Note: the PDK is modified. The flow below ran on IHP SG13G2 with a modified .lib file, in which the cells' delays, pin capacitances and power were randomly rescaled. The results are therefore not those of the original IHP SG13G2. The other PDK files (.lef, .gds, wire RC) are unchanged.

### config.mk
export PLATFORM = ihp-sg13g2
export DESIGN_NAME = scc_run_ctrl_flat
export DESIGN_NICKNAME = d
export VERILOG_FILES = /design/src/rtl/scc_run_ctrl_if.sv /design/src/rtl/scc_run_ctrl.sv /design/src/flat_wrapper.sv
export SDC_FILE = /design/constraint.sdc
export NUM_CORES = 1
export LEC_CHECK = 0
export BUFFER_PORTS_ARGS = -buffer_cell sg13g2_buf_2
export CAP_MARGIN = 10
export CORE_UTILIZATION = 45
export CTS_CLUSTER_SIZE = 8
export DETAILED_ROUTE_END_ITERATION = 7
export LIB_FILES = /design/modified/sg13g2_stdcell_typ_1p20V_25C.lib
export PLACE_DENSITY = 0.67
export SYNTH_ARGS = -nofsm -noshare
export SYNTH_HDL_FRONTEND = slang
export SYNTH_SLANG_ARGS = --single-unit
### constraint.sdc
create_clock -name clk -period 2.15 [get_ports clk]
set_clock_uncertainty 0.05 [all_clocks]
set_input_delay 0.1075 -clock clk [delete_from_list [all_inputs] [get_ports clk]]
set_output_delay 0.1075 -clock clk [all_outputs]
set_load 0.1 [all_outputs]
### src/rtl/scc_run_ctrl_if.sv
// Memory read port and dump stream shared between the run controller
// (master) and the data memory / dump consumer (slave).
interface scc_run_ctrl_if;
  logic        mem_rd_en;
  logic [31:0] mem_addr;
  logic [31:0] mem_rd_data;
  logic        dump_valid;
  logic        dump_ready;
  logic [31:0] dump_addr;
  logic [31:0] dump_data;

  modport master (
    output mem_rd_en,
    output mem_addr,
    input  mem_rd_data,
    output dump_valid,
    input  dump_ready,
    output dump_addr,
    output dump_data
  );

  modport slave (
    input  mem_rd_en,
    input  mem_addr,
    output mem_rd_data,
    input  dump_valid,
    output dump_ready,
    input  dump_addr,
    input  dump_data
  );
endinterface

### src/rtl/scc_run_ctrl.sv
// Run controller for the SCC core: holds the core in reset, enables its
// clock, counts run cycles, stops on halt/timeout (optionally error), then
// reads a window of data memory and streams address/value pairs out.
// Optional feature macro: SCC_RUN_CTRL_ERR_STOP_EN (nonzero err_bits ends
// the run like a halt). All outputs are registered.
module scc_run_ctrl #(
  parameter int unsigned RST_CYCLES = 3,
  parameter int unsigned TIMEOUT    = 100000,
  parameter logic [31:0] DUMP_BASE  = 32'h0000_0400,
  parameter int unsigned DUMP_WORDS = 16
) (
  input  logic        clk,
  input  logic        rst,
  input  logic        start,
  output logic        core_rst,
  output logic        core_clk_en,
  input  logic        halt_f,
  input  logic [1:0]  err_bits,
  output logic        busy,
  output logic        done,
  output logic        timeout_f,
  output logic [1:0]  err_latched,
  output logic [31:0] cycle_count,
  scc_run_ctrl_if.master bus
);

  localparam logic [2:0] S_IDLE      = 3'd0;
  localparam logic [2:0] S_RESET     = 3'd1;
  localparam logic [2:0] S_RUN       = 3'd2;
  localparam logic [2:0] S_DUMP_RD   = 3'd3;
  localparam logic [2:0] S_DUMP_WAIT = 3'd4;
  localparam logic [2:0] S_DUMP_OUT  = 3'd5;
  localparam logic [2:0] S_DONE      = 3'd6;

  logic [2:0]  state_reg, state_next;
  logic [31:0] rst_cnt_reg, rst_cnt_next;
  logic [31:0] idx_reg, idx_next;
  logic [31:0] cycle_count_reg, cycle_count_next;
  logic        timeout_reg, timeout_next;
  logic [1:0]  err_reg, err_next;
  logic [31:0] cnt_inc;
  logic        err_stop;

  logic        core_rst_reg, core_clk_en_reg, busy_reg, done_reg;
  logic        mem_rd_en_reg, dump_valid_reg;
  logic [31:0] mem_addr_reg, dump_addr_reg, dump_data_reg;

`ifdef SCC_RUN_CTRL_ERR_STOP_EN
  assign err_stop = |err_bits;
`else
  assign err_stop = 1'b0;
`endif

  // Saturating post-increment of the run-cycle counter
  assign cnt_inc = (cycle_count_reg == 32'hFFFF_FFFF) ? cycle_count_reg
                                                      : cycle_count_reg + 32'd1;

  // Next-state and bookkeeping for the run/dump sequence
  always_comb begin
    state_next       = state_reg;
    rst_cnt_next     = rst_cnt_reg;
    idx_next         = idx_reg;
    cycle_count_next = cycle_count_reg;
    timeout_next     = timeout_reg;
    err_next         = err_reg;
    case (state_reg)
      S_IDLE, S_DONE: begin
        if (start) begin
          state_next       = S_RESET;
          rst_cnt_next     = 32'd0;
          idx_next         = 32'd0;
          cycle_count_next = 32'd0;
          timeout_next     = 1'b0;
          err_next         = 2'b00;
        end
      end
      S_RESET: begin
        if (rst_cnt_reg == 32'(RST_CYCLES - 1)) begin
          state_next = S_RUN;
        end else begin
          rst_cnt_next = rst_cnt_reg + 32'd1;
        end
      end
      S_RUN: begin
        cycle_count_next = cnt_inc;
        err_next         = err_reg | err_bits;
        // Halt beats error, error beats timeout
        if (halt_f || err_stop) begin
          state_next = S_DUMP_RD;
        end else if (cnt_inc == 32'(TIMEOUT)) begin
          timeout_next = 1'b1;
          state_next   = S_DUMP_RD;
        end
      end
      S_DUMP_RD:   state_next = S_DUMP_WAIT;
      S_DUMP_WAIT: state_next = S_DUMP_OUT;
      S_DUMP_OUT: begin
        if (bus.dump_ready) begin
          if (idx_reg == 32'(DUMP_WORDS - 1)) begin
            state_next = S_DONE;
          end else begin
            idx_next   = idx_reg + 32'd1;
            state_next = S_DUMP_RD;
          end
        end
      end
      default: state_next = S_IDLE;
    endcase
  end

  // State, counters and registered outputs decoded from the next state
  always_ff @(posedge clk) begin
    if (rst) begin
      state_reg       <= S_IDLE;
      rst_cnt_reg     <= 32'd0;
      idx_reg         <= 32'd0;
      cycle_count_reg <= 32'd0;
      timeout_reg     <= 1'b0;
      err_reg         <= 2'b00;
      core_rst_reg    <= 1'b0;
      core_clk_en_reg <= 1'b0;
      busy_reg        <= 1'b0;
      done_reg        <= 1'b0;
      mem_rd_en_reg   <= 1'b0;
      mem_addr_reg    <= 32'd0;
      dump_valid_reg  <= 1'b0;
      dump_addr_reg   <= 32'd0;
      dump_data_reg   <= 32'd0;
    end else begin
      state_reg       <= state_next;
      rst_cnt_reg     <= rst_cnt_next;
      idx_reg         <= idx_next;
      cycle_count_reg <= cycle_count_next;
      timeout_reg     <= timeout_next;
      err_reg         <= err_next;
      core_rst_reg    <= (state_next == S_RESET);
      core_clk_en_reg <= (state_next == S_RUN);
      busy_reg        <= (state_next != S_IDLE) && (state_next != S_DONE);
      done_reg        <= (state_next == S_DONE);
      mem_rd_en_reg   <= (state_next == S_DUMP_RD);
      mem_addr_reg    <= (state_next == S_DUMP_RD) ? DUMP_BASE + {idx_next[29:0], 2'b00}
                                                   : 32'd0;
      dump_valid_reg  <= (state_next == S_DUMP_OUT);
      // Read data returns the cycle after the strobe, i.e. during DUMP_WAIT
      if (state_reg == S_DUMP_WAIT) begin
        dump_data_reg <= bus.mem_rd_data;
        dump_addr_reg <= DUMP_BASE + {idx_reg[29:0], 2'b00};
      end
    end
  end

  assign core_rst       = core_rst_reg;
  assign core_clk_en    = core_clk_en_reg;
  assign busy           = busy_reg;
  assign done           = done_reg;
  assign timeout_f      = timeout_reg;
  assign err_latched    = err_reg;
  assign cycle_count    = cycle_count_reg;
  assign bus.mem_rd_en  = mem_rd_en_reg;
  assign bus.mem_addr   = mem_addr_reg;
  assign bus.dump_valid = dump_valid_reg;
  assign bus.dump_addr  = dump_addr_reg;
  assign bus.dump_data  = dump_data_reg;

endmodule

### src/flat_wrapper.sv
// flat-port wrapper written by rule: the top's interface ports become plain ports
module scc_run_ctrl_flat 
#(
  parameter int unsigned RST_CYCLES = 3,
  parameter int unsigned TIMEOUT    = 100000,
  parameter logic [31:0] DUMP_BASE  = 32'h0000_0400,
  parameter int unsigned DUMP_WORDS = 16
)
  (clk, rst, start, core_rst, core_clk_en, halt_f, err_bits, busy, done, timeout_f, err_latched, cycle_count, bus_mem_rd_en, bus_mem_addr, bus_mem_rd_data, bus_dump_valid, bus_dump_ready, bus_dump_addr, bus_dump_data);
  scc_run_ctrl_if bus_i ();
  input  logic clk;
  input  logic rst;
  input  logic start;
  output logic core_rst;
  output logic core_clk_en;
  input  logic halt_f;
  input  logic [1:0] err_bits;
  output logic busy;
  output logic done;
  output logic timeout_f;
  output logic [1:0] err_latched;
  output logic [31:0] cycle_count;
  output wire logic [$bits(bus_i.mem_rd_en)-1:0] bus_mem_rd_en;
  output wire logic [$bits(bus_i.mem_addr)-1:0] bus_mem_addr;
  input wire logic [$bits(bus_i.mem_rd_data)-1:0] bus_mem_rd_data;
  output wire logic [$bits(bus_i.dump_valid)-1:0] bus_dump_valid;
  input wire logic [$bits(bus_i.dump_ready)-1:0] bus_dump_ready;
  output wire logic [$bits(bus_i.dump_addr)-1:0] bus_dump_addr;
  output wire logic [$bits(bus_i.dump_data)-1:0] bus_dump_data;
  assign bus_mem_rd_en = bus_i.mem_rd_en;
  assign bus_mem_addr = bus_i.mem_addr;
  assign bus_i.mem_rd_data = bus_mem_rd_data;
  assign bus_dump_valid = bus_i.dump_valid;
  assign bus_i.dump_ready = bus_dump_ready;
  assign bus_dump_addr = bus_i.dump_addr;
  assign bus_dump_data = bus_i.dump_data;
  scc_run_ctrl #(.RST_CYCLES(RST_CYCLES), .TIMEOUT(TIMEOUT), .DUMP_BASE(DUMP_BASE), .DUMP_WORDS(DUMP_WORDS)) u_core (.clk(clk), .rst(rst), .start(start), .core_rst(core_rst), .core_clk_en(core_clk_en), .halt_f(halt_f), .err_bits(err_bits), .busy(busy), .done(done), .timeout_f(timeout_f), .err_latched(err_latched), .cycle_count(cycle_count), .bus(bus_i));
endmodule
### ihp-sg13g2_excerpts/config.mk
# Excerpt of ihp-sg13g2/config.mk
# A value set with ?= is a default, which the design's own settings replace.
export DONT_USE_CELLS += \
sg13g2_lgcp_1 \
sg13g2_sighold \
sg13g2_slgcp_1 \
sg13g2_dfrbp_2
export IO_PLACER_V ?= Metal2
export IO_PLACER_H ?= Metal3
export MIN_ROUTING_LAYER    ?= Metal2
export MAX_ROUTING_LAYER    ?= Metal5
### ihp-sg13g2_excerpts/tech.lef
# Excerpt of ihp-sg13g2/lef/sg13g2_tech.lef
LAYER Metal2
  TYPE ROUTING ;
  DIRECTION VERTICAL ;
  PITCH 0.48 ;
  WIDTH 0.20 ;
END Metal2
LAYER Metal3
  TYPE ROUTING ;
  DIRECTION HORIZONTAL ;
  PITCH 0.42 ;
  WIDTH 0.20 ;
END Metal3
LAYER Metal4
  TYPE ROUTING ;
  DIRECTION VERTICAL ;
  PITCH 0.48 ;
  WIDTH 0.20 ;
END Metal4
LAYER Metal5
  TYPE ROUTING ;
  DIRECTION HORIZONTAL ;
  PITCH 0.42 ;
  WIDTH 0.20 ;
END Metal5
# Excerpt of ihp-sg13g2/lef/sg13g2_stdcell.lef
SITE CoreSite
  CLASS CORE ;
  SIZE 0.48 BY 3.78 ;
END CoreSite
### ihp-sg13g2_excerpts/setRC.tcl
# Excerpt of ihp-sg13g2/setRC.tcl
# kohm/um and pF/um, for estimates until the routed wires are extracted.
set_layer_rc -layer Metal2 -resistance 2.53519E-03 -capacitance 1.69121E-04
set_layer_rc -layer Metal3 -resistance 1.54329E-03 -capacitance 1.82832E-04
set_layer_rc -layer Metal4 -resistance 6.31424E-04 -capacitance 1.66454E-04
set_layer_rc -layer Metal5 -resistance 6.84051E-04 -capacitance 8.57431E-05
set_wire_rc -signal -resistance 2.07259E-03 -capacitance 1.73072E-04
set_wire_rc -clock -resistance 2.48603E-03 -capacitance 1.44812E-04
### ihp-sg13g2_excerpts/modified/cells.lib
/* modified .lib (not the original values) */
/* Excerpt of the modified library that the flow read. It holds, for a selection of cell families,
   the type with the most total area after synthesis of run 1. It also covers part of the worst
   setup path after synthesis of run 1. Some of that path's arcs have their delay table, with only
   the index points near the path's slews and loads. Where several tables fit an arc's edges, the
   slowest sets its delay; tables that set no delay on this path are left out. Further tables are
   examples, with their first few index points only. Other cells, attributes and tables are omitted.
   */
/* /design/modified/sg13g2_stdcell_typ_1p20V_25C.lib (modified) */
library (sg13g2_stdcell_typ_1p20V_25C) {
  delay_model : table_lookup;
  capacitive_load_unit (1,pf);
  leakage_power_unit : "1pW";
  time_unit : "1ns";
  voltage_unit : "1V";
  input_threshold_pct_fall : 50;
  input_threshold_pct_rise : 50;
  nom_voltage : 1.2;
  output_threshold_pct_fall : 50;
  output_threshold_pct_rise : 50;
  slew_lower_threshold_pct_fall : 20;
  slew_lower_threshold_pct_rise : 20;
  slew_upper_threshold_pct_fall : 80;
  slew_upper_threshold_pct_rise : 80;
  power_lut_template (POWER_7x7ds1) {
    variable_1 : input_transition_time;
    variable_2 : total_output_net_capacitance;
  }
  lu_table_template (TIMING_DELAY_7x7ds1) {
    variable_1 : input_net_transition;
    variable_2 : total_output_net_capacitance;
  }
  power_lut_template (passive_POWER_7x1ds1) {
    variable_1 : input_transition_time;
  }
  cell (sg13g2_a21o_1) {
    area : 12.7008;
    pin (X) {
      direction : "output";
      function : "((A1*A2)+B1)";
      max_capacitance : 0.3;
      timing () {
        related_pin : "A2";
        timing_sense : positive_unate;
        timing_type : combinational;
        when : "!B1";
        cell_fall (TIMING_DELAY_7x7ds1) {
          index_1 ("0.0186, 0.0966, 0.174");
          index_2 ("0.001, 0.0234");
          values ( \
            "0.108597, 0.178236", \
            "0.142348, 0.212697", \
            "0.165837, 0.237672" \
          );
        }
      }
    }
    pin (A1) {
      direction : "input";
      capacitance : 0.0025817;
    }
    pin (A2) {
      direction : "input";
      capacitance : 0.00266697;
    }
    pin (B1) {
      direction : "input";
      capacitance : 0.00250005;
    }
  }
  cell (sg13g2_a21oi_1) {
    area : 9.072;
    cell_leakage_power : 120.201;
    pin (Y) {
      direction : "output";
      function : "!((A1*A2)+B1)";
      max_capacitance : 0.3;
    }
    pin (A1) {
      direction : "input";
      capacitance : 0.00286322;
    }
    pin (A2) {
      direction : "input";
      capacitance : 0.00289702;
    }
    pin (B1) {
      direction : "input";
      capacitance : 0.00273438;
    }
  }
  cell (sg13g2_and2_1) {
    area : 9.072;
    cell_leakage_power : 183.021;
    pin (X) {
      direction : "output";
      function : "(A*B)";
      max_capacitance : 0.3;
    }
    pin (A) {
      direction : "input";
      capacitance : 0.00213575;
    }
    pin (B) {
      direction : "input";
      capacitance : 0.00213034;
    }
  }
  cell (sg13g2_and4_2) {
    area : 16.3296;
    pin (X) {
      direction : "output";
      function : "(A*B*C*D)";
      max_capacitance : 0.6;
      timing () {
        related_pin : "D";
        timing_sense : positive_unate;
        timing_type : combinational;
        cell_rise (TIMING_DELAY_7x7ds1) {
          index_1 ("0.3294, 0.6408");
          index_2 ("0.001, 0.0468, 0.078");
          values ( \
            "0.219964, 0.309302, 0.351157", \
            "0.266949, 0.361052, 0.404028" \
          );
        }
      }
    }
    pin (A) {
      direction : "input";
      capacitance : 0.00199388;
    }
    pin (B) {
      direction : "input";
      capacitance : 0.00209377;
    }
    pin (C) {
      direction : "input";
      capacitance : 0.00209193;
    }
    pin (D) {
      direction : "input";
      capacitance : 0.00209756;
    }
  }
  cell (sg13g2_buf_1) {
    area : 7.2576;
    cell_leakage_power : 91.5631;
    pin (X) {
      direction : "output";
      function : "A";
      max_capacitance : 0.3;
      timing () {
        related_pin : "A";
        timing_sense : positive_unate;
        timing_type : combinational;
        cell_fall (TIMING_DELAY_7x7ds1) {
          index_1 ("0.0186, 0.0966, 0.174");
          index_2 ("0.001, 0.0234, 0.039");
          values ( \
            "0.0337269, 0.0690502, 0.0913754", \
            "0.054708, 0.090967, 0.113334", \
            "0.0674694, 0.104617, 0.127054" \
          );
        }
      }
    }
    pin (A) {
      direction : "input";
      capacitance : 0.00174281;
    }
  }
  cell (sg13g2_dfrbpq_1) {
    area : 48.9888;
    cell_leakage_power : 536.042;
    pin (Q) {
      direction : "output";
      function : "IQ";
      max_capacitance : 0.3;
      timing () {
        related_pin : "CLK";
        timing_sense : non_unate;
        timing_type : rising_edge;
        cell_rise (TIMING_DELAY_7x7ds1) {
          index_1 ("0.0186, 0.0966");
          index_2 ("0.108, 0.18");
          values ( \
            "0.520164, 0.747226", \
            "0.563464, 0.790671" \
          );
        }
      }
    }
    pin (CLK) {
      direction : "input";
      capacitance : 0.00232653;
      internal_power () {
        rise_power (passive_POWER_7x1ds1) {
          index_1 ("0.0186, 0.0966, 0.174");
          values ( \
            "0.00718042, 0.00692933, 0.00694648" \
          );
        }
      }
    }
    pin (D) {
      direction : "input";
      capacitance : 0.00119248;
    }
    pin (RESET_B) {
      direction : "input";
      capacitance : 0.00427279;
    }
    ff (IQ,IQN) {
      clear : "RESET_B'";
      clocked_on : "CLK";
      next_state : "D";
    }
  }
  cell (sg13g2_inv_1) {
    area : 5.4432;
    cell_leakage_power : 105.845;
    pin (Y) {
      direction : "output";
      function : "!(A)";
      max_capacitance : 0.3;
      timing () {
        related_pin : "A";
        timing_sense : negative_unate;
        timing_type : combinational;
        cell_rise (TIMING_DELAY_7x7ds1) {
          index_1 ("0.0186, 0.0966");
          index_2 ("0.001, 0.0234, 0.039");
          values ( \
            "0.0176856, 0.0730113, 0.110198", \
            "0.0342567, 0.109546, 0.148214" \
          );
        }
      }
    }
    pin (A) {
      direction : "input";
      capacitance : 0.00220794;
    }
  }
  cell (sg13g2_mux2_1) {
    area : 18.144;
    cell_leakage_power : 268.51;
    pin (X) {
      direction : "output";
      function : "(!S*A0)+(S*A1)";
      max_capacitance : 0.3;
      timing () {
        related_pin : "S";
        timing_sense : negative_unate;
        timing_type : combinational;
        when : "(A0 * !A1)";
        cell_fall (TIMING_DELAY_7x7ds1) {
          index_1 ("0.0966, 0.174, 0.3294");
          index_2 ("0.001, 0.0234, 0.039");
          values ( \
            "0.171992, 0.237997, 0.274246", \
            "0.193266, 0.259153, 0.295551", \
            "0.223782, 0.289763, 0.326061" \
          );
        }
      }
    }
    pin (A0) {
      direction : "input";
      capacitance : 0.00322544;
    }
    pin (A1) {
      direction : "input";
      capacitance : 0.00334615;
    }
    pin (S) {
      direction : "input";
      capacitance : 0.00585836;
    }
  }
  cell (sg13g2_nand2_1) {
    area : 7.2576;
    cell_leakage_power : 95.8698;
    pin (Y) {
      direction : "output";
      function : "!(A*B)";
      max_capacitance : 0.3;
      internal_power () {
        related_pin : "B";
        rise_power (POWER_7x7ds1) {
          index_1 ("0.0186, 0.0966, 0.174");
          index_2 ("0.001, 0.0234");
          values ( \
            "0.00210997, 0.00226955", \
            "0.00194495, 0.00212231", \
            "0.00207079, 0.0020556" \
          );
        }
      }
    }
    pin (A) {
      direction : "input";
      capacitance : 0.00317452;
    }
    pin (B) {
      direction : "input";
      capacitance : 0.00327593;
    }
  }
  cell (sg13g2_nand4_1) {
    area : 10.8864;
    pin (Y) {
      direction : "output";
      function : "!(A*B*C*D)";
      max_capacitance : 0.3;
      timing () {
        related_pin : "D";
        timing_sense : negative_unate;
        timing_type : combinational;
        cell_fall (TIMING_DELAY_7x7ds1) {
          index_1 ("0.0186, 0.0966");
          index_2 ("0.001, 0.0234, 0.039");
          values ( \
            "0.0688537, 0.216539, 0.318254", \
            "0.090299, 0.240688, 0.342703" \
          );
        }
      }
    }
    pin (A) {
      direction : "input";
      capacitance : 0.00315813;
    }
    pin (B) {
      direction : "input";
      capacitance : 0.00331137;
    }
    pin (C) {
      direction : "input";
      capacitance : 0.00333198;
    }
    pin (D) {
      direction : "input";
      capacitance : 0.00329927;
    }
  }
  cell (sg13g2_nor2_1) {
    area : 7.2576;
    cell_leakage_power : 121.068;
    pin (Y) {
      direction : "output";
      function : "!(A+B)";
      max_capacitance : 0.3;
      internal_power () {
        related_pin : "B";
        rise_power (POWER_7x7ds1) {
          index_1 ("0.0186, 0.0966");
          index_2 ("0.001, 0.0234");
          values ( \
            "0.00148145, 0.00175854", \
            "0.00142613, 0.00159055" \
          );
        }
      }
    }
    pin (A) {
      direction : "input";
      capacitance : 0.00352719;
    }
    pin (B) {
      direction : "input";
      capacitance : 0.00338611;
    }
  }
  cell (sg13g2_nor4_1) {
    area : 10.8864;
    pin (Y) {
      direction : "output";
      function : "!(A+B+C+D)";
      max_capacitance : 0.3;
      timing () {
        related_pin : "C";
        timing_sense : negative_unate;
        timing_type : combinational;
        cell_rise (TIMING_DELAY_7x7ds1) {
          index_1 ("0.0186, 0.0966, 0.174");
          index_2 ("0.001, 0.0234, 0.039");
          values ( \
            "0.0966551, 0.360903, 0.542381", \
            "0.12035, 0.386483, 0.568591", \
            "0.137162, 0.410719, 0.592968" \
          );
        }
      }
    }
    pin (A) {
      direction : "input";
      capacitance : 0.00346463;
    }
    pin (B) {
      direction : "input";
      capacitance : 0.00348348;
    }
    pin (C) {
      direction : "input";
      capacitance : 0.0034479;
    }
    pin (D) {
      direction : "input";
      capacitance : 0.0032858;
    }
  }
  cell (sg13g2_o21ai_1) {
    area : 9.072;
    cell_leakage_power : 98.7792;
    pin (Y) {
      direction : "output";
      function : "!((A1+A2)*B1)";
      max_capacitance : 0.3;
      timing () {
        related_pin : "A2";
        timing_sense : negative_unate;
        timing_type : combinational;
        cell_fall (TIMING_DELAY_7x7ds1) {
          index_1 ("0.0186, 0.0966, 0.174");
          index_2 ("0.001, 0.0234");
          values ( \
            "0.0389292, 0.132336", \
            "0.0619399, 0.167054", \
            "0.0745186, 0.195675" \
          );
        }
      }
    }
    pin (A1) {
      direction : "input";
      capacitance : 0.00273096;
    }
    pin (A2) {
      direction : "input";
      capacitance : 0.00270589;
    }
    pin (B1) {
      direction : "input";
      capacitance : 0.0025998;
    }
  }
  cell (sg13g2_or2_1) {
    area : 9.072;
    cell_leakage_power : 125.236;
    pin (X) {
      direction : "output";
      function : "(A+B)";
      max_capacitance : 0.3;
      timing () {
        related_pin : "A";
        timing_sense : positive_unate;
        timing_type : combinational;
        cell_rise (TIMING_DELAY_7x7ds1) {
          index_1 ("0.0186, 0.0966, 0.174");
          index_2 ("0.001, 0.0234, 0.039");
          values ( \
            "0.0462207, 0.10032, 0.135935", \
            "0.0766949, 0.131223, 0.166881", \
            "0.0963475, 0.151588, 0.187213" \
          );
        }
      }
    }
    pin (A) {
      direction : "input";
      capacitance : 0.00222187;
    }
    pin (B) {
      direction : "input";
      capacitance : 0.00206741;
    }
  }
  cell (sg13g2_tiehi) {
    area : 7.2576;
    cell_leakage_power : 96.3897;
    pin (L_HI) {
      direction : "output";
      function : "1";
    }
  }
  cell (sg13g2_xnor2_1) {
    area : 14.5152;
    cell_leakage_power : 247.354;
    pin (Y) {
      direction : "output";
      function : "!(A^B)";
      max_capacitance : 0.3;
      timing () {
        related_pin : "A";
        timing_sense : non_unate;
        timing_type : combinational;
        cell_rise (TIMING_DELAY_7x7ds1) {
          index_1 ("0.0186, 0.0966");
          index_2 ("0.001, 0.0234, 0.039");
          values ( \
            "0.0603797, 0.206921, 0.306745", \
            "0.090951, 0.242627, 0.342856" \
          );
        }
      }
    }
    pin (A) {
      direction : "input";
      capacitance : 0.00460987;
    }
    pin (B) {
      direction : "input";
      capacitance : 0.00417241;
    }
  }
}
Results with the modified .lib:
Yosys cells after proc, flatten, opt, wreduce, memory -nomap -nowiden

Index checks and enable logic that the tools add are counted.

Flip-flop bits (word level): 204
Bits of input ports: 39
Output and inout bits: 137

Add/subtract/negate cells: 5
Equality and inequality tests: 22
Mux-type cells: 22
Bitwise gates (word level): 2
Reductions and logical operators: 12

Operators by type and width:

| cell                                                  | count |
|---|---|
| 2-to-1 mux 32 bit                                     | 6 |
| case mux 32 bit (2 select lines)                      | 3 |
| adder 32 x 1 -> 32 bit, second input constant         | 3 |
| adder 11 x 32 -> 32 bit, first input constant         | 2 |
| equality test 32 x 17 -> 1 bit, second input constant | 1 |
| equality test 32 x 2 -> 1 bit, second input constant  | 1 |
| equality test 32 bit, second input constant           | 1 |
| equality test 32 x 4 -> 1 bit, second input constant  | 1 |
| 2-to-1 mux 3 bit                                      | 6 |
| case mux 3 bit (6 select lines)                       | 1 |
| equality test 3 bit, second input constant            | 5 |
| equality test 3 x 2 -> 1 bit, second input constant   | 4 |
| != test 2 bit, second input constant                  | 5 |
| AND reduction 4 bit                                   | 2 |
| equality test 3 x 1 -> 1 bit, second input constant   | 2 |
| nonzero test 2 bit                                    | 3 |
| case mux 2 bit (2 select lines)                       | 1 |
| OR reduction 2 bit                                    | 2 |
| zero test 3 bit                                       | 1 |
| 2-to-1 mux 1 bit                                      | 3 |
| != test 3 bit, second input constant                  | 1 |
| AND reduction 3 bit                                   | 1 |
| nonzero test 3 bit                                    | 1 |
| 2-to-1 mux 2 bit                                      | 1 |
| 6 further kinds                                       | 6 |

Logic depth before layout (Yosys ltp)

Gate-level depths: netlist of run 1.

Word-level depth: 9
Mapped depth: 13
Gate-level depth less buffers: 8

Worst setup path before layout of run 1

OpenSTA, ideal clock, no wires.

Kind: register -> register
From: register u_core.cycle_count_reg[14], in the netlist u_core.cycle_count[14]
To: register u_core.mem_addr_reg[25], in the netlist u_core.bus.mem_addr[25]
Library setup time: 0.147 ns
Arrival time: 2.104 ns
Path slack: -0.151 ns
Stages on the path, launching flop included: 11
Path through: dfrbpq_1 -> and4_2 -> nand4_1 -> nor4_2 -> mux2_1 -> nor4_1 -> o21ai_1 -> a21o_1 -> buf_1 -> buf_1 -> nor3_1

Longest elaborated chain between the ends: 9
Elaborated cells on any way between the ends: 10

Ends and longest elaborated chain:

| what                                                                  | line                                   | text |
|---|---|---|
| from (decl)                                                           | scc_run_ctrl.sv:38                     | `logic [31:0] cycle_count_reg, cycle_count_next;` |
| from (signal assigned)                                                | scc_run_ctrl.sv:133                    | `cycle_count_reg <= cycle_count_next;` |
| adder 32 x 1 -> 32 bit / equality test 32 bit (equally long branches) | scc_run_ctrl.sv:56, scc_run_ctrl.sv:55 |  |
| 2-to-1 mux 32 bit *                                                   | scc_run_ctrl.sv:55                     | `assign cnt_inc = (cycle_count_reg == 32'hFFFF_FFFF) ? cycle_count_reg` |
| equality test 32 x 17 -> 1 bit *                                      | scc_run_ctrl.sv:90                     | `end else if (cnt_inc == 32'(TIMEOUT)) begin` |
| 2-to-1 mux 3 bit *                                                    | scc_run_ctrl.sv:90                     |  |
| 2-to-1 mux 3 bit *                                                    | scc_run_ctrl.sv:88                     | `if (halt_f \|\| err_stop) begin` |
| case mux 3 bit (6 select lines) *                                     | scc_run_ctrl.sv:66                     | `case (state_reg)` |
| equality test 3 x 2 -> 1 bit *                                        | scc_run_ctrl.sv:141                    | `mem_addr_reg <= (state_next == S_DUMP_RD) ? DUMP_BASE + {idx_next[29:0], 2'b00}` |
| NOT 1 bit (no line) *                                                 | n/a                                    |  |
| OR reduction 2 bit (no line) *                                        | n/a                                    |  |
| to (signal assigned)                                                  | scc_run_ctrl.sv:141                    |  |
| to (decl)                                                             | scc_run_ctrl.sv:46                     | `logic [31:0] mem_addr_reg, dump_addr_reg, dump_data_reg;` |

Mark *: on every way between the ends. The rest lies on a longest branch, timed or not.
A chain may end at the register's enable or synchronous reset.

Worst setup path in the final report of run 1

From: register u_core.state_reg[1]
To: register u_core.mem_addr_reg[30], in the netlist u_core.bus.mem_addr[30]

Longest elaborated chain between the ends: 6
Elaborated cells on any way between the ends: 19

Ends and longest elaborated chain:

| what                                                            | line                | text |
|---|---|---|
| from (decl)                                                     | scc_run_ctrl.sv:35  | `logic [2:0] state_reg, state_next;` |
| from (signal assigned)                                          | scc_run_ctrl.sv:130 | `state_reg <= state_next;` |
| branches (longest 6 deep; another with adder 11 x 32 -> 32 bit) | n/a                 |  |

Several ways; the timed one is not identified.

Cells and area after synthesis of run 1, for the excerpt's cell types

Instances and area:

| cell type                     | count | total area (um2) |
|---|---|---|
| dfrbpq_1                      | 200   | 9797.8 |
| nor2_1                        | 155   | 1124.9 |
| nand2_1                       | 146   | 1059.6 |
| buf_1                         | 144   | 1045.1 |
| a21oi_1                       | 106   | 961.6 |
| xnor2_1                       | 42    | 609.6 |
| nand4_1                       | 34    | 370.1 |
| o21ai_1                       | 40    | 362.9 |
| nor4_1                        | 31    | 337.5 |
| mux2_1                        | 13    | 235.9 |
| a21o_1                        | 18    | 228.6 |
| inv_1                         | 36    | 196.0 |
| and2_1                        | 19    | 172.4 |
| or2_1                         | 7     | 63.5 |
| and4_2                        | 1     | 16.3 |
| tiehi                         | 1     | 7.3 |
| types not in the excerpt (22) | 254   | 3018.6 |
| all cells                     | 1247  | 19607.6 |

Worst setup path after synthesis of run 1, arc by arc

OpenSTA, ideal clock, no wires.

Kind: register -> register
Clock arrival at the launching flip-flop: 0.0000 ns

Arc by arc:

| cell type | arc      | edges        | slew at the input (ns) | fanout | output load (pF) | cell delay (ns) |
|---|---|---|---|---|---|---|
| dfrbpq_1  | CLK to Q | rise to rise | 0.0000                 | 5      | 0.1120           | 0.5223 |
| and4_2    | D to X   | rise to rise | 0.5223                 | 3      | 0.0088           | 0.2649 |
| nand4_1   | D to Y   | rise to fall | 0.0524                 | 4      | 0.0168           | 0.1831 |
| nor4_2    | C to Y   | fall to rise | 0.1803                 | 7      | 0.0254           | 0.2818 |
| mux2_1    | S to X   | rise to fall | 0.2759                 | 1      | 0.0034           | 0.2204 |
| nor4_1    | C to Y   | fall to rise | 0.0370                 | 2      | 0.0057           | 0.1577 |
| o21ai_1   | A2 to Y  | rise to fall | 0.1589                 | 3      | 0.0086           | 0.1122 |
| a21o_1    | A2 to X  | fall to fall | 0.0751                 | 1      | 0.0017           | 0.1353 |
| buf_1     | A to X   | fall to fall | 0.0263                 | 4      | 0.0087           | 0.0480 |
| buf_1     | A to X   | fall to fall | 0.0237                 | 10     | 0.0328           | 0.0840 |
| nor3_1    | A to Y   | fall to rise | 0.0690                 | 1      | 0.0012           | 0.0940 |

Arrival time: 2.1038 ns
Required time: 1.9529 ns
Path slack: -0.1508 ns

Results with the modified .lib:
==> qor.csv, run 1 <==
stage;metric;value;unit
finish;final_nets;1714;
sta;setup_violations;0;
floorplan;num_tap_cells;0;
worst_setup_path;cp.arrival;2.07;ns
sta;fanout_violations;1;
grt;gr-usage-all-layers;0.0917;
yosys;yosys_warnings;1;
floorplan;design.core.area;42500;sq um
detailed_routing;detail_route.wl_per_cell;24.7;um
power;worst_ir_drop_vdd;0.00545;V
floorplan;die_height;244;um
grt;metal2_track_demand_over_resource_in_global_routing;0.216;
yosys;cells_after_synthesis;1247;
detailed_routing;dr_total_vias;9474;
worst_setup_path;start_kind;register;
worst_setup_path;timing.setup.critical_path_class;reg2reg;
grt;gr-max-usage-layer;Metal2;
grt;first_global_vias;9643;
finish;stdcell_area;24500;sq um
clocking;cts_max_path_buffers;3;
detailed_routing;totalWireLength;41.6;mm
finish;final_util;0.575;
sta;timing.fmax;487;MHz
finish;antenna-diode-count;0;
grt;global_route.overflow_total;0;
placed_design;place_area;22200;sq um
yosys;yosys.area.top_type_share;0.500;
clocking;cts_tree;done;
sta;worst-slew-pin-transition;0.364;ns
hold_path;worstHoldPathType;in2reg;
power;power_dens_cells;260;nW/um^2
placed_design;gp_congestion;0.485;
grt;metal3_usage;0.155;
yosys;synth_area_per_cell;15.7;sq um
sta;worst_slew_margin_rel;0.855;
sta;period_minus_slack;2.06;ns
run_status;outcome;finished, violations left;
grt;grt_start_max_net_pins;17;
finish;fillerInstances;2305;
detailed_routing;drt_iter0_drc;457;
yosys;synth-seq-area-share;0.500;
clocking;path_clk_slew;0.02;ns
yosys;synth_area_leader_cell;sg13g2_dfrbpq_1;
sta;final_min_period_over_clock_period;0.956;
floorplan;floorplan.initialDensity;0.461;
sta;finalMaxSlewViolations;0;
worst_setup_path;rr_worst_depth;12;
sta;setup_tns;0;ns
floorplan;design.die.area;59400;sq um
finish;syn_to_final_growth;24.7;%
grt;first_pass_grt_wire_length;64.5;mm
clocking;worst_skew_pair.late_latency;0.21;ns
sta;hold_violations;0;
yosys;total_standard_cell_area_after_synthesis;19600;sq um
sta;layout_setup_ws;0.0946;ns
power;power.total;0.00637;W
floorplan;io_pins;176;
yosys;postSynthRegisterBits;200;
power;static-leakage-power;1900;nW
finish;post_route_cells_drive_above_1_share;0.166;
floorplan;core.rowCount;54;
worst_setup_path;critPathRequiredTime;2.17;ns
clocking;ctsHtreeMaxLevel;5;
hold_path;timing.hold.worst_path_depth;3;
run;number_of_violations_of_the_max_capacitance_limit;0;
placed_design;pre_cts_ws;-0.00314;ns
detailed_routing;remaining_drc_errors;0;
worst_setup_path;crit_path_end_kind;register;
yosys;synth.top_cells.by_area;sg13g2_dfrbpq_1 50%, sg13g2_nor2_1 5.7%, sg13g2_nand2_1 5.4%;
detailed_routing;count_of_nets_left_with_antenna_violations_after_detail_routing;0;
detailed_routing;detailedRoute.firstPassIterationCount;5;
detailed_routing;vias_per_cell;5.63;
placed_design;place.detailed.hpwl;31.8;mm
yosys;count_of_cell_types_in_the_netlist;38;
detailed_routing;wl_metal4;1.11;mm
detailed_routing;routedLengthmetal2;20.9;mm
clocking;cts_buffers;49;
detailed_routing;metal3_length;19.6;mm
grt;antenna_violations_before_repair;0;
clocking;clock_tree_root_driver_cell;sg13g2_buf_8;
placed_design;port_buffers;171;
worst_setup_path;setup.reg_to_reg.worst_slack;0.09;ns
worst_setup_path;worst-path-max-fanout;8;
sta;setup_repair_after_global_routing_missed_its_margin;yes;
run_status;failed_checks;fanout limit;
floorplan;die_w;244;um
clocking;clock_sink_count;200;
grt;metal4_usage;0.00110;
synthesized netlist by cell type:
library cell     number
sg13g2_a221oi_1       8
sg13g2_tiehi          1
sg13g2_nor2_2         1
sg13g2_nor2b_1       24
sg13g2_a21o_1        18
sg13g2_buf_4          1
sg13g2_or3_1          3
sg13g2_and4_1        10
sg13g2_tielo          1
sg13g2_and2_1        19
sg13g2_nand4_1       34
sg13g2_nor2b_2        2
sg13g2_nor4_1        31
sg13g2_nor2_1       155
sg13g2_buf_8          3
sg13g2_o21ai_1       40
sg13g2_inv_1         36
sg13g2_and4_2         1
sg13g2_nand2_1      146
sg13g2_nor3_1        43
sg13g2_nor4_2         5
sg13g2_a22oi_1       16
sg13g2_mux2_1        13
sg13g2_xor2_1        29
sg13g2_nor3_2         5
sg13g2_a21oi_1      106
sg13g2_buf_1        144
sg13g2_xnor2_1       42
sg13g2_dfrbpq_1     200
sg13g2_nand3b_1       5
sg13g2_a21oi_2       21
sg13g2_buf_16         2
sg13g2_nand2b_1      12
sg13g2_or4_1          2
sg13g2_and3_1        13
sg13g2_nand3_1       42
sg13g2_buf_2          6
sg13g2_or2_1          7
final timing paths:
check	to	start
max	u_core.bus.mem_addr[30]	u_core.state_reg[1]
min	u_core.bus.dump_data[1]	bus_mem_rd_data[1]
max reg2reg	u_core.bus.mem_addr[30]	u_core.state_reg[1]
min reg2reg	u_core.bus.dump_data[11]	u_core.bus.dump_data[11]
layout by cell type, fill, tap and decap left out, types with 18 or more instances in the layout:
cell	n
sg13g2_buf_1	118
sg13g2_a21oi_2	22
sg13g2_a21oi_1	105
sg13g2_nand3_1	42
sg13g2_nor2b_1	24
sg13g2_nor2_1	154
sg13g2_xnor2_1	42
sg13g2_tiehi	200
sg13g2_xor2_1	29
sg13g2_dfrbpq_1	188
sg13g2_o21ai_1	40
sg13g2_and2_1	19
sg13g2_buf_2	180
sg13g2_dlygate4sd3_1	35
sg13g2_nor4_1	30
sg13g2_buf_8	33
sg13g2_nor3_1	42
sg13g2_a21o_1	18
sg13g2_nand2_1	146
sg13g2_inv_1	44
sg13g2_nand4_1	34
cell type report:
| type | count | area, sq um | share of cell area |
|---|---|---|---|
| Tie cell | 204 | 1480 | 0.0605 |
| Clock inverter | 8 | 43.5 | 0.00178 |
| Inverter | 36 | 196 | 0.00801 |
| Sequential cell | 200 | 9820 | 0.402 |
| Timing Repair Buffer | 331 | 3050 | 0.125 |
| Clock buffer | 51 | 1520 | 0.0621 |
| Multi-Input combinational cell | 853 | 8350 | 0.341 |
repair_timing:
item,in CTS,in global routing
setup endpoints to repair,5,54
hold buffers,32,3
setup buffers,3,7
endpoints found under the hold margin,29,3
pin swaps,4,4
gates resized for setup,2,2
power by group:
part	internal [W]	total [W]	switching, W
sequential	0.00330	0.00330	0.00000499
combinational	0.0000758	0.000273	0.000197
clock	0.00178	0.00279	0.00101
kinds of logic (layout without fill, tap and decap cells):
kind of cell	after synthesis	after routing	share of synthesized area
AO/OA/AOI/OAI	209	209	0.110
XOR/XNOR	71	71	0.0526
buffers and inverters	192	426	0.0750
flip-flops	200	200	0.500
multiplexers	13	13	0.0120
other	2	204	0.000740
AND/OR/NAND/NOR	560	560	0.250
layer usage:
layer	part of all wire	up-vias
Metal5	0.00029	-
Metal2	0.50	4270
Metal1	-	4981
Metal3	0.47	219
Metal4	0.027	4
worst max-delay path, stage by stage (launching register included):
cell and delay, ns:
sg13g2_dfrbpq_1 0.25, sg13g2_nand3b_1 0.11, sg13g2_buf_1 0.10, sg13g2_buf_1 0.12, sg13g2_or4_1 0.11, sg13g2_buf_1 0.12, sg13g2_nand3_1 0.13, sg13g2_a221oi_1 0.23
sg13g2_nand4_1 0.15, sg13g2_buf_1 0.12, sg13g2_nor4_2 0.21, sg13g2_a21oi_1 0.12, sg13g2_nor3_1 0.10
per-stage QoR:
stage,std cells,hold slack (ns)
after floorplan,1449,0.164
after global placement,1579,0.204
after detailed placement,1579,0.211
after CTS,1673,0.000689
after global routing,1683,0.00998
final,1683,0.0219
No activity file was read; power rests on OpenSTA's default activity.
==> run 2: changes to the inputs <==
--- a/config.mk
+++ b/config.mk
@@ -8,9 +8,11 @@
 export BUFFER_PORTS_ARGS = -buffer_cell sg13g2_buf_2
 export CAP_MARGIN = 10
 export CORE_UTILIZATION = 45
+export CTS_CLUSTER_DIAMETER = 120
 export CTS_CLUSTER_SIZE = 8
 export DETAILED_ROUTE_END_ITERATION = 7
 export LIB_FILES = /design/modified/sg13g2_stdcell_typ_1p20V_25C.lib
+export MAX_ROUTING_LAYER = Metal4
 export PLACE_DENSITY = 0.67
 export SYNTH_ARGS = -nofsm -noshare
 export SYNTH_HDL_FRONTEND = slang
Results with the modified .lib:
==> run 2 against run 1 <==
The flow still finishes with violations (fanout limit); maximum frequency decreased by 0.60%; first-iteration DRC count increased by 4.2%; hold slack improved by 0.0022 ns; combinational power about the same; sequential cell count unchanged; sequential power about the same; utilization unchanged; critical endpoint unchanged; largest cell class unchanged.
==> qor.csv, run 2 (same netlist as run 1, synthesis figures left out) <==
stage;metric;value;unit;change
worst_setup_path;cp.arrival;2.09;ns;+0.02 ns
sta;final_min_period_over_clock_period;0.962;;+0.00574
power;power_dens_cells;260;nW/um^2;about the same
finish;layout_commonest_cell;sg13g2_tiehi;;
worst_setup_path;crit_path_end_kind;register;;
grt;antenna_violations_before_repair;0;;unchanged
detailed_routing;count_of_nets_left_with_antenna_violations_after_detail_routing;0;;unchanged
placed_design;place.detailed.hpwl;31.8;mm;unchanged
floorplan;die_w;244;um;unchanged
worst_setup_path;worst-path-max-fanout;8;;unchanged
detailed_routing;dr_total_vias;9484;;+0.11%
grt;global_route.overflow_total;0;;unchanged
finish;post_route_cells_drive_above_1_share;0.166;;unchanged
sta;setup_repair_after_global_routing_missed_its_margin;yes;;
placed_design;port_buffers;171;;unchanged
finish;syn_to_final_growth;24.7;%;unchanged
sta;worst_slew_margin_rel;0.845;;-0.00954
clocking;cts_max_path_buffers;3;;unchanged
sta;timing.fmax;484;MHz;-0.60%
power;static-leakage-power;1900;nW;unchanged
grt;gr-usage-all-layers;0.127;;+0.0351
floorplan;core.rowCount;54;;unchanged
detailed_routing;totalWireLength;41.7;mm;+0.30%
sta;hold_violations;0;;unchanged
power;worst_ir_drop_vdd;0.00545;V;about the same
worst_setup_path;timing.setup.critical_path_class;reg2reg;;
worst_setup_path;start_kind;register;;
worst_setup_path;worst_r2r_startpoint;u_core.state_reg[1];;
finish;final_util;0.575;;unchanged
clocking;clock_sink_count;200;;unchanged
floorplan;num_tap_cells;0;;unchanged
detailed_routing;remaining_drc_errors;0;;unchanged
placed_design;placed_cells_incl_taps;1579;;unchanged
hold_path;worstHoldStart;bus_mem_rd_data[1];;
floorplan;io_pins;176;;unchanged
worst_setup_path;worst_setup_path_startpoint;u_core.state_reg[1];;
run_status;outcome;finished, violations left;;
clocking;cts_tree;done;;
sta;hold_slack;0.0241;ns;+0.00225 ns
grt;first_global_vias;9685;;+0.44%
floorplan;floorplan.initialDensity;0.461;;unchanged
floorplan;design.core.area;42500;sq um;unchanged
detailed_routing;detail_route.wl_per_cell;24.8;um;+0.30%
sta;period_minus_slack;2.07;ns;+0.0123 ns
clocking;path_clk_slew;0.02;ns;about the same
grt;first_pass_grt_wire_length;64.7;mm;+0.34%
finish;fillerInstances;2305;;unchanged
detailed_routing;vias_per_cell;5.64;;+0.11%
sta;worst-slew-pin-transition;0.388;ns;+0.0239 ns
worst_setup_path;critPathRequiredTime;2.17;ns;about the same
detailed_routing;drt_iter0_drc;476;;+4.2%
floorplan;die_height;244;um;unchanged
run_status;failed_checks;fanout limit;;
placed_design;gp_congestion;0.601;;+24%
clocking;clock_tree_root_driver_cell;sg13g2_buf_8;;
sta;finalMaxSlewViolations;0;;unchanged
sta;setup_violations;0;;unchanged
clocking;ctsHtreeMaxLevel;5;;unchanged
hold_path;worstHoldPathType;in2reg;;
clocking;cts_buffers;49;;unchanged
finish;most-common-layout-cells;200 x sg13g2_tiehi, 188 x sg13g2_dfrbpq_1, 180 x sg13g2_buf_2;;
finish;antenna-diode-count;0;;unchanged
run;number_of_violations_of_the_max_capacitance_limit;0;;unchanged
floorplan;design.die.area;59400;sq um;unchanged
clocking;worst_skew_pair.late_latency;0.22;ns;about the same
detailed_routing;detailedRoute.firstPassIterationCount;5;;unchanged
finish;final_cells;1683;;unchanged
grt;grt_start_max_net_pins;17;;unchanged
sta;fanout_violations;1;;unchanged
finish;final_nets;1714;;unchanged
## run 2: cell counts in the layout (fill, tap and decap cells not counted)
No cell type changed its count.
## run 2: timing repair
| item | CTS | global route |
|---|---|---|
| hold buffers | 32 | 3 |
| gates resized for setup | 2 | 2 |
| pin swaps | 4 | 5 |
| hold endpoints to repair | 29 | 3 |
| endpoints found under the setup margin | 5 | 54 |
| setup buffers | 3 | 7 |
## run 2: cell type report
cell class	count	area [sq um]	share of cell area
multi-input combinational	853	8350	0.341
tie	204	1480	0.0605
timing repair buffer	331	3050	0.125
clock buffer	51	1520	0.0621
inverter	36	196	0.00801
clock inverter	8	43.5	0.00178
sequential	200	9820	0.402
## run 2: metrics by stage
step	setup TNS [ns]	power, W	setup slack [ns]	instance area [sq um]
floorplan	0	0.00349	0.00836	21100
global placement	-0.00966	0.00355	-0.00966	22200
detailed placement	-0.00314	0.00356	-0.00314	22200
CTS	0	0.00641	0.0209	24300
global route	-0.0301	0.00661	-0.0192	24500
finish	0	0.00637	0.0822	24500
## run 2: path summary, 6_finish.rpt
path                               to  slack (ns)  cells after the start
max           u_core.bus.mem_addr[30]        0.08                     12
min           u_core.bus.dump_data[1]        0.02                      3
max reg2reg   u_core.bus.mem_addr[30]        0.08                     12
min reg2reg  u_core.bus.dump_data[11]        0.27                      2
## run 2: worst max-delay path, stage by stage (launching register included)
cell,delay (ns)
sg13g2_dfrbpq_1,0.25
sg13g2_nand3b_1,0.11
sg13g2_buf_1,0.09
sg13g2_buf_1,0.12
sg13g2_or4_1,0.11
sg13g2_buf_1,0.12
sg13g2_nand3_1,0.14
sg13g2_a221oi_1,0.24
sg13g2_nand4_1,0.15
sg13g2_buf_1,0.12
sg13g2_nor4_2,0.21
sg13g2_a21oi_1,0.12
sg13g2_nor3_1,0.10
## run 2: layer usage
layer	track usage	vias up	wire, um
Metal5	-	-	0
Metal4	0.000953	0	819
Metal3	0.155	187	19600
Metal2	0.217	4323	21300
Metal1	-	4974	-
## run 2: report_power, final
part	switching [W]	internal (W)	total, W
combinational	0.000199	0.0000759	0.000275
clock	0.00101	0.00178	0.00279
sequential	0.00000511	0.00330	0.00330
total	0.00122	0.00515	0.00637
==> run 3: changes to the inputs <==
--- a/config.mk
+++ b/config.mk
@@ -5,7 +5,7 @@
 export SDC_FILE = /design/constraint.sdc
 export NUM_CORES = 1
 export LEC_CHECK = 0
-export BUFFER_PORTS_ARGS = -buffer_cell sg13g2_buf_2
+export BUFFER_PORTS_ARGS = -buffer_cell sg13g2_buf_1
 export CAP_MARGIN = 10
 export CORE_UTILIZATION = 45
 export CTS_CLUSTER_DIAMETER = 120
@@ -14,6 +14,7 @@
 export LIB_FILES = /design/modified/sg13g2_stdcell_typ_1p20V_25C.lib
 export MAX_ROUTING_LAYER = Metal4
 export PLACE_DENSITY = 0.67
+export SETUP_SLACK_MARGIN = 0.5
 export SYNTH_ARGS = -nofsm -noshare
 export SYNTH_HDL_FRONTEND = slang
 export SYNTH_SLANG_ARGS = --single-unit
Results with the modified .lib:
==> run 3 against run 2 <==
The flow still finishes with violations (fanout limit); first-iteration DRC count up 14%; hold slack better by 0.012 ns; sequential cell count unchanged; utilization up 2.8 points; wire length up 4.8%; clock power about the same; sequential power about the same; critical path depth up 2; design area up 4.9%; die area unchanged; setup slack better by 0.33 ns; maximum frequency up 19%; critical path type unchanged; highest routed layer unchanged.
==> qor.csv, run 3 (same netlist as run 1, synthesis figures left out) <==
stage;metric;value;unit;change
run_status;outcome;finished, violations left;;
run_status;failed_checks;fanout limit;;
hold_path;worstHoldStart;err_bits[0];;
grt;first_global_vias;9970;;+2.9%
run;number_of_violations_of_the_max_capacitance_limit;0;;unchanged
finish;stdcell_area;25600;sq um;+4.9%
clocking;clock_sink_count;200;;unchanged
worst_setup_path;timing.critical_path.cells;nand3b_1 -> buf_2 -> buf_1 -> nor3_2 -> a22oi_1 -> buf_2 -> a221oi_1 -> buf_1 -> nand4_1 -> buf_4 -> buf_1 -> nor2_2 -> a21oi_1 -> nor3_2;;
grt;gr-usage-all-layers;0.130;;+0.00361
clocking;cts_buffers;49;;unchanged
worst_setup_path;critical_path.top_delay_family;simple AND/OR/NAND/NOR gates;;
sta;hold_violations;0;;unchanged
worst_setup_path;path_buf_inv;6;;+2
floorplan;floorplan.initialDensity;0.461;;unchanged
worst_setup_path;worstReg2RegEnd;u_core.bus.mem_addr[25];;
sta;fanout_violations;1;;unchanged
hold_path;worstHoldPathType;in2reg;;
power;worst_ir_drop_vdd;0.00444;V;-18%
detailed_routing;drt_iter0_drc;543;;+14%
detailed_routing;count_of_nets_left_with_antenna_violations_after_detail_routing;0;;unchanged
worst_setup_path;setup.reg_to_reg.worst_slack;0.41;ns;+0.33 ns
detailed_routing;totalWireLength;43.7;mm;+4.8%
floorplan;io_pins;176;;unchanged
worst_setup_path;start_kind;register;;
clocking;cts_tree;done;;
clocking;worst_skew_pair.late_latency;0.21;ns;about the same
placed_design;place.detailed.hpwl;32.3;mm;+1.5%
sta;period_minus_slack;1.74;ns;-0.327 ns
worst_setup_path;timing.setup.critical_path_class;reg2reg;;
finish;antenna-diode-count;0;;unchanged
finish;layout_commonest_cell;sg13g2_buf_1;;
clocking;ctsHtreeMaxLevel;5;;unchanged
finish;post_route_cells_drive_above_1_share;0.124;;-0.0423
finish;final_nets;1805;;+5.3%
worst_setup_path;critPathRequiredTime;2.16;ns;about the same
worst_setup_path;worst-path-max-fanout;7;;-1
power;power.total;0.00636;W;-0.20%
finish;final_util;0.603;;+0.0279
detailed_routing;remaining_drc_errors;0;;unchanged
worst_setup_path;worst_r2r_startpoint;u_core.state_reg[1];;
worst_setup_path;cp.arrival;1.75;ns;-0.34 ns
placed_design;pre_cts_ws;0.0530;ns;+0.0562 ns
worst_setup_path;worst_setup_path_startpoint;u_core.state_reg[1];;
finish;most-common-layout-cells;339 x sg13g2_buf_1, 200 x sg13g2_tiehi, 181 x sg13g2_dfrbpq_1;;
clocking;cts_max_path_buffers;3;;unchanged
sta;setup_repair_after_global_routing_missed_its_margin;yes;;
floorplan;num_tap_cells;0;;unchanged
sta;worst_slew_margin_rel;0.867;;+0.0221
detailed_routing;detail_route.wl_per_cell;24.7;um;-0.51%
grt;grt_start_max_net_pins;17;;unchanged
worst_setup_path;critical-path-max-stage-delay;0.23;ns;-0.02 ns
floorplan;core.rowCount;54;;unchanged
worst_setup_path;rr_worst_depth;14;;+2
grt;antenna_violations_before_repair;0;;unchanged
sta;setup_violations;0;;unchanged
finish;syn_to_final_growth;30.8;%;
placed_design;gp_congestion;0.613;;+2.0%
floorplan;die_w;244;um;unchanged
floorplan;design.core.area;42500;sq um;unchanged
sta;finalMaxSlewViolations;0;;unchanged
sta;worst-slew-pin-transition;0.332;ns;-0.0555 ns
placed_design;place_area;22100;sq um;-0.39%
grt;global_route.overflow_total;0;;unchanged
power;static-leakage-power;1790;nW;-6.0%
worst_setup_path;crit_path_end_kind;register;;
detailed_routing;detailedRoute.firstPassIterationCount;4;;-1
worst_setup_path;critical_path_cell_count;14;;+2
floorplan;die_height;244;um;unchanged
grt;first_pass_grt_wire_length;66.1;mm;+2.2%
clocking;clock_tree_root_driver_cell;sg13g2_buf_8;;
worst_setup_path;worst_path_max_delay_cell;sg13g2_dfrbpq_2;;
placed_design;port_buffers;171;;unchanged
sta;layout_setup_ws;0.410;ns;+0.327 ns
detailed_routing;dr_total_vias;9904;;+4.4%
floorplan;design.die.area;59400;sq um;unchanged
power;power_dens_cells;248;nW/um^2;-4.8%
sta;final_min_period_over_clock_period;0.809;;-0.152
detailed_routing;vias_per_cell;5.59;;-0.87%
clocking;path_clk_slew;0.02;ns;about the same
worst_setup_path;critical_path.most_common_cell;sg13g2_buf_1;;
sta;timing.fmax;575;MHz;+19%
sta;setup_tns;0;ns;unchanged
worst_setup_path;critical_path.endpoint;u_core.bus.mem_addr[25];;
-- run 3: how the worst min path moves through the flow --
stage,endpoint,depth (start not counted),slack (ns)
after floorplan,u_core.bus.dump_data[31],2,0.16
after global placement,u_core.bus.dump_data[24],3,0.20
after detailed placement,u_core.bus.dump_data[24],3,0.21
after CTS,u_core.err_latched[0],3,0.009
after global routing,u_core.err_latched[0],3,0.01
final,u_core.err_latched[0],3,0.04
-- run 3: metrics by stage --
step / instances / hold slack, ns
after floorplan: 1449 / 0.164
after global placement: 1589 / 0.204
after detailed placement: 1589 / 0.210
after CTS: 1730 / 0.00898
after global routing: 1773 / 0.0147
final: 1773 / 0.0363
-- run 3: per-layer routing --
layer   global-route usage  routed length, um  up-vias
Metal5                   -                  0        -
Metal4             0.00103               1480        0
Metal2               0.226              22500     4446
Metal3               0.157              19800      288
Metal1                   -                  -     5170
-- run 3: layout make-up --
cell class                      instances  area, sq um
Sequential cell                       200         9830
Clock buffer                           50         1510
Tie cell                              204         1480
Fill cell                            2242        16900
Clock inverter                          8         43.5
Multi-Input combinational cell        853         8670
Inverter                               36          201
Timing Repair Buffer                  422         3900
-- run 3: repair_timing --
action,4_1_cts,5_1_grt
endpoints found under the setup margin,74,85
hold buffers,32,0
hold endpoints to repair,32,0
pin swaps,29,25
gates resized for setup,44,65
setup buffers,51,43
-- run 3: tightest hold or removal path, delay by kind of cell --
family,cells,cell delay [ns]
buffers and inverters,1,0.03
and+or+nand+nor,1,0.03
AOI/OAI and AO/OA,1,0.07
-- run 3: power breakdown --
group          switching, W  internal (W)
Combinational      0.000201     0.0000737
Sequential       0.00000480       0.00330
Clock               0.00101       0.00177
Total               0.00121       0.00514
